`src/rtl/register_renamer.sv`:
```
// Speculative register renamer: combinational arch->phys lookup, free-list allocation in decode,
// in-order release at retire and youngest-first rollback of un-retired renames after a flush.
module register_renamer #(
  parameter int NUM_ARCH     = 32,
  parameter int DEPTH        = 64,
  parameter int WB_GROUPS    = 2,
  parameter int MAX_INFLIGHT = 32,
  localparam int AW = $clog2(NUM_ARCH),
  localparam int PW = $clog2(DEPTH),
  localparam int GW = (WB_GROUPS > 1) ? $clog2(WB_GROUPS) : 1
) (
  input  logic          clk,
  input  logic          rst,
  input  logic [AW-1:0] decode_rs_addr [2],
  input  logic [AW-1:0] decode_rd_addr,
  input  logic          decode_uses_rd,
  input  logic [GW-1:0] decode_rd_wb_group,
  input  logic          decode_advance,
  output logic [PW-1:0] decode_phys_rs_addr [2],
  output logic [GW-1:0] decode_rs_wb_group [2],
  output logic [PW-1:0] decode_phys_rd_addr,
  output logic          rename_ready,
  input  logic          retire_valid,
  input  logic          flush,
  output logic          rollback_busy
);
  localparam int FLD = DEPTH - NUM_ARCH;
  localparam int FLW = (FLD > 1) ? $clog2(FLD) : 1;
  localparam int RW  = $clog2(MAX_INFLIGHT);
  localparam logic [FLW:0] FL_FULL  = (FLW+1)'(FLD);
  localparam logic [RW:0]  REC_FULL = (RW+1)'(MAX_INFLIGHT);
  localparam logic [RW:0]  REC_ONE  = (RW+1)'(1);

  typedef enum logic [1:0] {INIT, NORMAL, ROLLBACK} state_t;
  state_t state;
  logic [AW-1:0] k;

  logic [PW-1:0] map_phys [NUM_ARCH];
  logic [GW-1:0] map_grp  [NUM_ARCH];

  logic [PW-1:0]  fl [FLD];
  logic [FLW-1:0] fl_head, fl_tail, rb_slot;
  logic [FLW:0]   fl_cnt;

  logic [AW-1:0] rec_rd      [MAX_INFLIGHT];
  logic [PW-1:0] rec_old     [MAX_INFLIGHT];
  logic [GW-1:0] rec_old_grp [MAX_INFLIGHT];
  logic [PW-1:0] rec_new     [MAX_INFLIGHT];
  logic [RW-1:0] rec_head, rec_tail, rec_last;
  logic [RW:0]   rec_cnt, rec_cnt_nxt;

  logic alloc, ret, rb;

  function automatic logic [FLW-1:0] fl_inc(input logic [FLW-1:0] p);
    return (p == FLW'(FLD - 1)) ? '0 : p + 1'b1;
  endfunction

  assign rename_ready  = (state == NORMAL) && (fl_cnt != '0) && (rec_cnt != REC_FULL) && !flush;
  assign rollback_busy = (state == ROLLBACK);
  assign alloc = decode_advance && rename_ready && decode_uses_rd && (decode_rd_addr != '0);
  assign ret   = retire_valid && (rec_cnt != '0) && (state != INIT);
  // With a single record left, a concurrent retire consumes it and the tail pop is skipped.
  assign rb    = (state == ROLLBACK) && !(ret && rec_cnt == REC_ONE);

  assign rec_last    = rec_tail - 1'b1;
  assign rb_slot     = ret ? fl_inc(fl_tail) : fl_tail;
  assign rec_cnt_nxt = rec_cnt + (RW+1)'(alloc) - (RW+1)'(ret) - (RW+1)'(rb);

  assign decode_phys_rd_addr = alloc ? fl[fl_head] : '0;

  always_comb begin
    for (int i = 0; i < 2; i++) begin
      decode_phys_rs_addr[i] = '0;
      decode_rs_wb_group[i]  = '0;
      if (state != INIT) begin
        decode_phys_rs_addr[i] = map_phys[decode_rs_addr[i]];
        decode_rs_wb_group[i]  = map_grp[decode_rs_addr[i]];
      end
    end
  end

  always_ff @(posedge clk) begin
    if (state == INIT) begin
      map_phys[k]   <= PW'(k);
      map_grp[k]    <= '0;
      fl[FLW'(k)]   <= PW'(NUM_ARCH) + PW'(k);
    end else begin
      if (alloc) begin
        map_phys[decode_rd_addr] <= fl[fl_head];
        map_grp[decode_rd_addr]  <= decode_rd_wb_group;
        rec_rd[rec_tail]         <= decode_rd_addr;
        rec_old[rec_tail]        <= map_phys[decode_rd_addr];
        rec_old_grp[rec_tail]    <= map_grp[decode_rd_addr];
        rec_new[rec_tail]        <= fl[fl_head];
      end
      if (rb) begin
        map_phys[rec_rd[rec_last]] <= rec_old[rec_last];
        map_grp[rec_rd[rec_last]]  <= rec_old_grp[rec_last];
        fl[rb_slot]                <= rec_new[rec_last];
      end
      if (ret) fl[fl_tail] <= rec_old[rec_head];
    end
  end

  always_ff @(posedge clk or negedge rst) begin
    if (!rst) begin
      state    <= INIT;
      k        <= '0;
      fl_head  <= '0;
      fl_tail  <= '0;
      fl_cnt   <= '0;
      rec_head <= '0;
      rec_tail <= '0;
      rec_cnt  <= '0;
    end else begin
      case (state)
        INIT: begin
          k <= k + 1'b1;
          if (k == AW'(NUM_ARCH - 1)) begin
            state  <= NORMAL;
            fl_cnt <= FL_FULL;
          end
        end
        default: begin
          if (alloc) fl_head <= fl_inc(fl_head);
          if (ret && rb) fl_tail <= fl_inc(fl_inc(fl_tail));
          else if (ret || rb) fl_tail <= fl_inc(fl_tail);
          fl_cnt <= fl_cnt + (FLW+1)'(ret) + (FLW+1)'(rb) - (FLW+1)'(alloc);
          if (ret) rec_head <= rec_head + 1'b1;
          if (alloc) rec_tail <= rec_tail + 1'b1;
          else if (rb) rec_tail <= rec_last;
          rec_cnt <= rec_cnt_nxt;
          if (state == NORMAL && flush && rec_cnt_nxt != '0) state <= ROLLBACK;
          else if (state == ROLLBACK && rec_cnt_nxt == '0) state <= NORMAL;
        end
      endcase
    end
  end
endmodule

```
`config.mk`:
```
export PLATFORM = ihp-sg13g2
export DESIGN_NAME = register_renamer
export DESIGN_NICKNAME = d
export VERILOG_FILES = /design/src/rtl/register_renamer.sv
export SDC_FILE = /design/constraint.sdc
export NUM_CORES = 2
export LEC_CHECK = 0
export ABC_AREA = 1
export BUFFER_PORTS_ARGS = -buffer_cell sg13g2_buf_2
export CORE_AREA = 24 24 510 562
export CTS_BUF_LIST = sg13g2_buf_4
export CTS_CLUSTER_SIZE = 5
export DETAILED_ROUTE_END_ITERATION = 8
export DIE_AREA = 0 0 534 586
export SLEW_MARGIN = 20
export SYNTH_ARGS = -nofsm -noshare
export SYNTH_HDL_FRONTEND = slang
export SYNTH_SLANG_ARGS = --single-unit
```
`constraint.sdc`:
```
create_clock -name clk -period 1.82 [get_ports clk]
set_clock_uncertainty 0.05 [all_clocks]
set_input_delay 0.364 -clock clk [delete_from_list [all_inputs] [get_ports clk]]
set_output_delay 0.364 -clock clk [all_outputs]
set_load 0.01 [all_outputs]
```
* After elaboration in Yosys (flattened, before gate mapping)
Memory sizes are Yosys's and may differ from the RTL's. Index checks and enable logic that the tools add are counted. W data, S select, Z words.
Storage, ports and cells: bits in writable memories 992, output and inout bits 22, bits of input ports 22, word-level logic and storage cells 121, register bits 39, memories 7
Memory list:
- fl | words 32, bits a word 6, read ports 1, clocked after Yosys merged registers in 0, write ports 2, RTL line 41 | logic [PW-1:0] fl [FLD];
- map_phys | words 32, bits a word 6, read ports 3, clocked after Yosys merged registers in 0, write ports 1, RTL line 38 | logic [PW-1:0] map_phys [NUM_ARCH];
- rec_new | words 32, bits a word 6, read ports 1, clocked after Yosys merged registers in 0, write ports 1, RTL line 48 | logic [PW-1:0] rec_new [MAX_INFLIGHT];
- rec_old | words 32, bits a word 6, read ports 2, clocked after Yosys merged registers in 0, write ports 1, RTL line 46 | logic [PW-1:0] rec_old [MAX_INFLIGHT];
- rec_rd | words 32, bits a word 5, read ports 1, clocked after Yosys merged registers in 0, write ports 1, RTL line 45 | logic [AW-1:0] rec_rd [MAX_INFLIGHT];
- map_grp | words 32, bits a word 1, read ports 3, clocked after Yosys merged registers in 0, write ports 1, RTL line 39 | logic [GW-1:0] map_grp [NUM_ARCH];
- +1 memories
Cells by class: bitwise logic cells 1, add/sub/neg operators 14, muxes and demuxes 45, equality and inequality tests 9, reduce and logical (&&, ||, !) cells 37
Operators by type and width (count):
- $mux W5 | 13
- $mux W6 | 8
- $add A5 B1 Y5 const B | 6
- $eq A5 B5 Y1 const B | 4
- $mux W1 | 20
- $add A6 B1 Y6 | 3
- $reduce_bool A6 Y1 | 3
- $reduce_or A6 Y1 | 3
- $sub A6 B1 Y6 | 3
- $logic_and A1 B1 Y1 | 14
- $reduce_and A2 Y1 | 5
- $mux W2 | 4
- $add A6 B5 Y6 const A | 1
- $eq A6 B1 Y1 const B | 1
- $logic_not A6 Y1 | 1
- $ne A6 B6 Y1 const B | 1
- $reduce_bool A2 Y1 | 3
- $reduce_bool A5 Y1 | 1
- $sub A5 B1 Y5 const B | 1
- $reduce_bool A3 Y1 | 1
- $eq A2 B1 Y1 const B | 1
- $eq A2 B2 Y1 const B | 1
- $logic_not A1 Y1 | 2
- $logic_not A2 Y1 | 1
- 4 further kinds | 5

* Longest topological paths before layout
depth after elaboration 15, depth in mapped cells 27, depth with buffers taken out 22

* Worst setup path after synthesis
OpenSTA, ideal clock, no wires.
path type input to register, from input port decode_rd_addr[1], to memory map_phys[13][5] (netlist name), stages 19, library setup time 122 ps, buffers on the path 6, path slack -136 ps, arrival 1784 ps, required time 1648 ps, cells stage by stage buf_8 nor2_1 buf_4 nand3_1 nand3_1 nor3_1 buf_4 inv_4 buf_16 nand2_2 o21ai_1 nand2_1 nand2_1 a21o_1 nor2b_1 buf_4 and2_1 buf_4 mux2_1
Between the ends: cells in the longest elaborated chain, start to end 8, elaborated cells on any way between the ends 12, classes of those cells mux: 9; reduce/logical: 3
Ends and longest elaborated chain:
- start: declaration | RTL line 15 | input logic [AW-1:0] decode_rd_addr,
- $reduce_bool A5 Y1 | RTL line 60 | assign alloc = decode_advance && rename_ready && decode_uses_rd && (decode_rd_addr != '0);
- $logic_and A1 B1 Y1 | RTL line 60
- $mux W1 | RTL line 88 | if (alloc) begin
- $mux W1 | RTL line 83 | if (state == INIT) begin
- $mux W1 (not written as such) | RTL line 89 | map_phys[decode_rd_addr] <= fl[fl_head];
- $reduce_or A6 Y1 (no line)
- $mux W6 (no line), or another cell as far along (2 in a row)
- end: declaration | RTL line 38
Parallel ways exist; a longest one is shown, timed or not.

* Worst setup path in the final report
from register fl_head[1], to memory map_phys[2][1] (netlist name)
Between the ends: cells in the longest elaborated chain, start to end 3
Ends and longest elaborated chain:
- start: declaration | RTL line 42 | logic [FLW-1:0] fl_head, fl_tail, rb_slot;
- start signal: assignment | RTL line 125 | if (alloc) fl_head <= fl_inc(fl_head);
- $mem_v2 Z32 W6
- $mux W6 (no line) (2 in a row)
Every way passes these cells.

==> results by group <==
Critical path
  – Most Frequent Cell on Critical Path: buf_1
  – Cell family with the largest share of critical-path delay: buffers and inverters
  – Worst setup SP type: register
  – CP Max Fanout: 8
  – Worst r2r src: fl_head[1]$_DFFE_PN0P_
  – Critical-path cell with the highest stage delay: dfrbpq_2
  – Critical path data required time: 2300 ps
  – Setup crit end kind: register
  – Critical path class: reg2reg
  – Worst Path Arrival: 3070 ps
  – Crit path largest cell delay: 230 ps
  – Worst path bufs/invs: 15
  – CP Launch Point: fl_head[1]$_DFFE_PN0P_

Flow run
  – MaxCap Viol Count: 0

Power
  – Worst VDD drop: 32.1 mV
  – Final Power: 99.2 mW
  – Power per Cell Area: 743 nW/um^2
  – Leakage: 8730 nW

Final layout
  – Area Growth Syn to Fin: 29.0%
  – Layout cell share with drive strength beyond 1: 0.199
  – Commonest non-fill, non-tap cell in the layout: o21ai_1
  – Post-route cell area: 133,000 um^2
  – Layout Nets: 9,176
  – Ant diodes: 0
  – Most frequent cells in the layout: o21ai_1 (1,122), tiehi (992), dfrbpq_1 (987), nand2_1 (827), buf_1 (792)
  – Layout Cells excl Fill: 9,177

Place
  – Dpl cell area: 123,000 um^2
  – Hpwl dp: 215 mm
  – Port buffer count: 43
  – GPL Wtd Cong: 0.510
  – Placed cells: 8,710

Timing
  – Final worst setup slack: -772 ps
  – RSZ-0062 raised after global routing: yes
  – Period minus WS final: 2590 ps
  – Hold Vio Cnt, Final: 0
  – Hold slack: 213 ps
  – Worst slew margin: 0.840
  – Slew at the pin closest to its max-slew limit: 400 ps
  – Upper clock frequency limit: 0.386 GHz
  – Max-fanout violation count: 1
  – Sum Neg Setup Slack: -237,810 ps
  – # setup viols final: 986
  – Max-slew violation count: 0
  – Final period util: 1.42

Routing
  – Remaining DRCs: 0
  – DR pass1 iterations: 7
  – Via density: 6.20
  – Iter 0 DRT Violations: 4,294
  – Antenna Nets Post-Route: 0
  – Via count: 56,908
  – Final wirelength: 279 mm
  – Routed len/inst: 30.4 um

Floorplanning
  – Tap cells: 0
  – Core footprint: 259,000 um^2
  – FP Rows: 141
  – Die extent in x: 534 um
  – Die Y: 586 um
  – Die area: 313,000 um^2
  – I/O pin cnt: 44
  – Initial Util: 0.399

Clocking
  – CTS tree: done
  – Clock Sinks: 1,031
  – Clk buf depth: 4
  – Cts bufs inserted: 258
  – Clock latency on the worst-skew pair: 690 ps
  – H-tree depth: 5
  – CTS root buf: buf_4
  – Clock transition at path regs: 50 ps

Synthesis
  – Synthesized cell area: 103,000 um^2
  – Top post-synthesis cells by area: dfrbpq_1 (49%), o21ai_1 (9.8%), nand2_1 (7.3%)
  – Synth unique cells: 35
  – Syn Inst Count: 6,835
  – Yosys top cell area share: 0.489
  – YS warnings: 1
  – #FFs+latches synth: 1,031
  – Sequential area share after synthesis: 0.489
  – Ys flop type: dfrbpq_1
  – Leading area contributor after synthesis: dfrbpq_1
  – Avg Cell Area, Syn: 15.1 um^2

Run status
  – Outcome: finished, violations left
  – Failing checks: max-fanout violations, negative setup slack

Global routing
  – GRT Total Usage: 0.110
  – Initial antenna violation count: 2
  – Largest net degree at the start of global routing: 17
  – Global-route wire length before repair: 406 mm
  – Remaining Overflow, GRT: 0
  – Vias in the first global route: 54,499

Min path
  – Hold wc startpoint: decode_rd_wb_group
  – Worst min-delay path class: in2reg
[final cells by class]
| type | instances | area [um^2] |
|---|---|---|
| clock buffers | 273 | 3960 |
| fillers | 14676 | 126000 |
| repair buffers | 1829 | 25200 |
| inverters | 526 | 3120 |
| flip-flops and latches | 1031 | 50600 |
| multi-input cells | 4516 | 43300 |
| tie cells | 992 | 7200 |
| clock inverters | 10 | 65.3 |
[layer usage]
metal	wire (um)	track usage	share of wire
Metal2	135000	0.263	0.48
Metal4	20500	0.00770	0.073
Metal3	123000	0.178	0.44
Metal5	448	0	0.0016
[power breakdown]
part	switching, mW	internal (mW)	total, mW
clock network	5.80	5.51	11.3
registers	2.89	40.0	42.9
logic	24.5	20.5	44.9
total	33.2	66.0	99.2
[state kept, by name, indices dropped and copies added, names as in the netlist]
| signal | flops |
|---|---|
| k | 5 |
| fl_cnt | 6 |
| rec_old_grp | 32 |
| fl_head | 5 |
| fl | 192 |
| rec_tail | 5 |
| rec_old | 192 |
| fl_tail | 5 |
| state | 2 |
| rec_rd | 160 |
| map_phys | 192 |
| rec_cnt | 6 |
| rec_new | 192 |
| rec_head | 5 |
| map_grp | 32 |
[repair_timing]
action	4_1_cts	5_1_grt
setup buffers	113	142
pin swaps	160	253
gates resized for setup	310	490
hold buffers	1	1
endpoints found under the setup margin	1016	1023
hold endpoints to repair	2	1
[tightest hold or removal path: cells and delay by family]
kind | cells | cell delay [ps]
AND/OR/NAND/NOR | 1 | 40
AO/OA/AOI/OAI | 2 | 150
buffers and inverters | 4 | 350
[synth_stat cells (24+ instances only)]
library cell  number
o21ai_1         1122
nand2b_1          38
nand2_1         1039
buf_2            216
nor2_2            39
a221oi_1          26
a21oi_1          480
buf_1            371
nand3_1          710
buf_8             70
a22oi_1          470
nor2_1           180
xnor2_1           24
mux2_1           208
inv_1            500
dfrbpq_1        1031
and2_1            58
buf_4            103
nand2_2           25
[final timing paths]
check / endpoint / slack (ps) / depth (start not counted)
worst max-delay path: map_phys[2][1]$_DFFE_PP_ / -770 / 26
worst min-delay path: map_grp[18]$_DFFE_PP_ / 210 / 7
worst max register to register: map_phys[2][1]$_DFFE_PP_ / -770 / 26
worst min register to register: rec_new[10][0]$_DFFE_PP_ / 240 / 2
max in group asynchronous: k[3]$_DFFE_PN0P_ / 910 / 3
min in group asynchronous: k[4]$_DFFE_PN0P_ / 470 / 2
[cell families (layout without fill, tap and decap cells)]
| kind of cell | count (synthesis) | in the layout | share of synthesized area |
|---|---|---|---|
| multiplexers | 208 | 208 | 0.0365 |
| AO/OA/AOI/OAI | 2121 | 2121 | 0.196 |
| flip-flops | 1031 | 1031 | 0.489 |
| other | 1 | 992 | 0.0000702 |
| buffers and inverters | 1287 | 2638 | 0.104 |
| XOR/XNOR | 32 | 32 | 0.00449 |
| AND/OR/NAND/NOR | 2155 | 2155 | 0.170 |
[stage by stage]
stage	setup slack (ps)	util
final	-772	0.515
after global routing	-1100	0.515
after CTS	-823	0.500
after detailed placement	-706	0.474
after global placement	-669	0.474
after floorplan	-91.8	-
(Power assumes the default switching activity.)
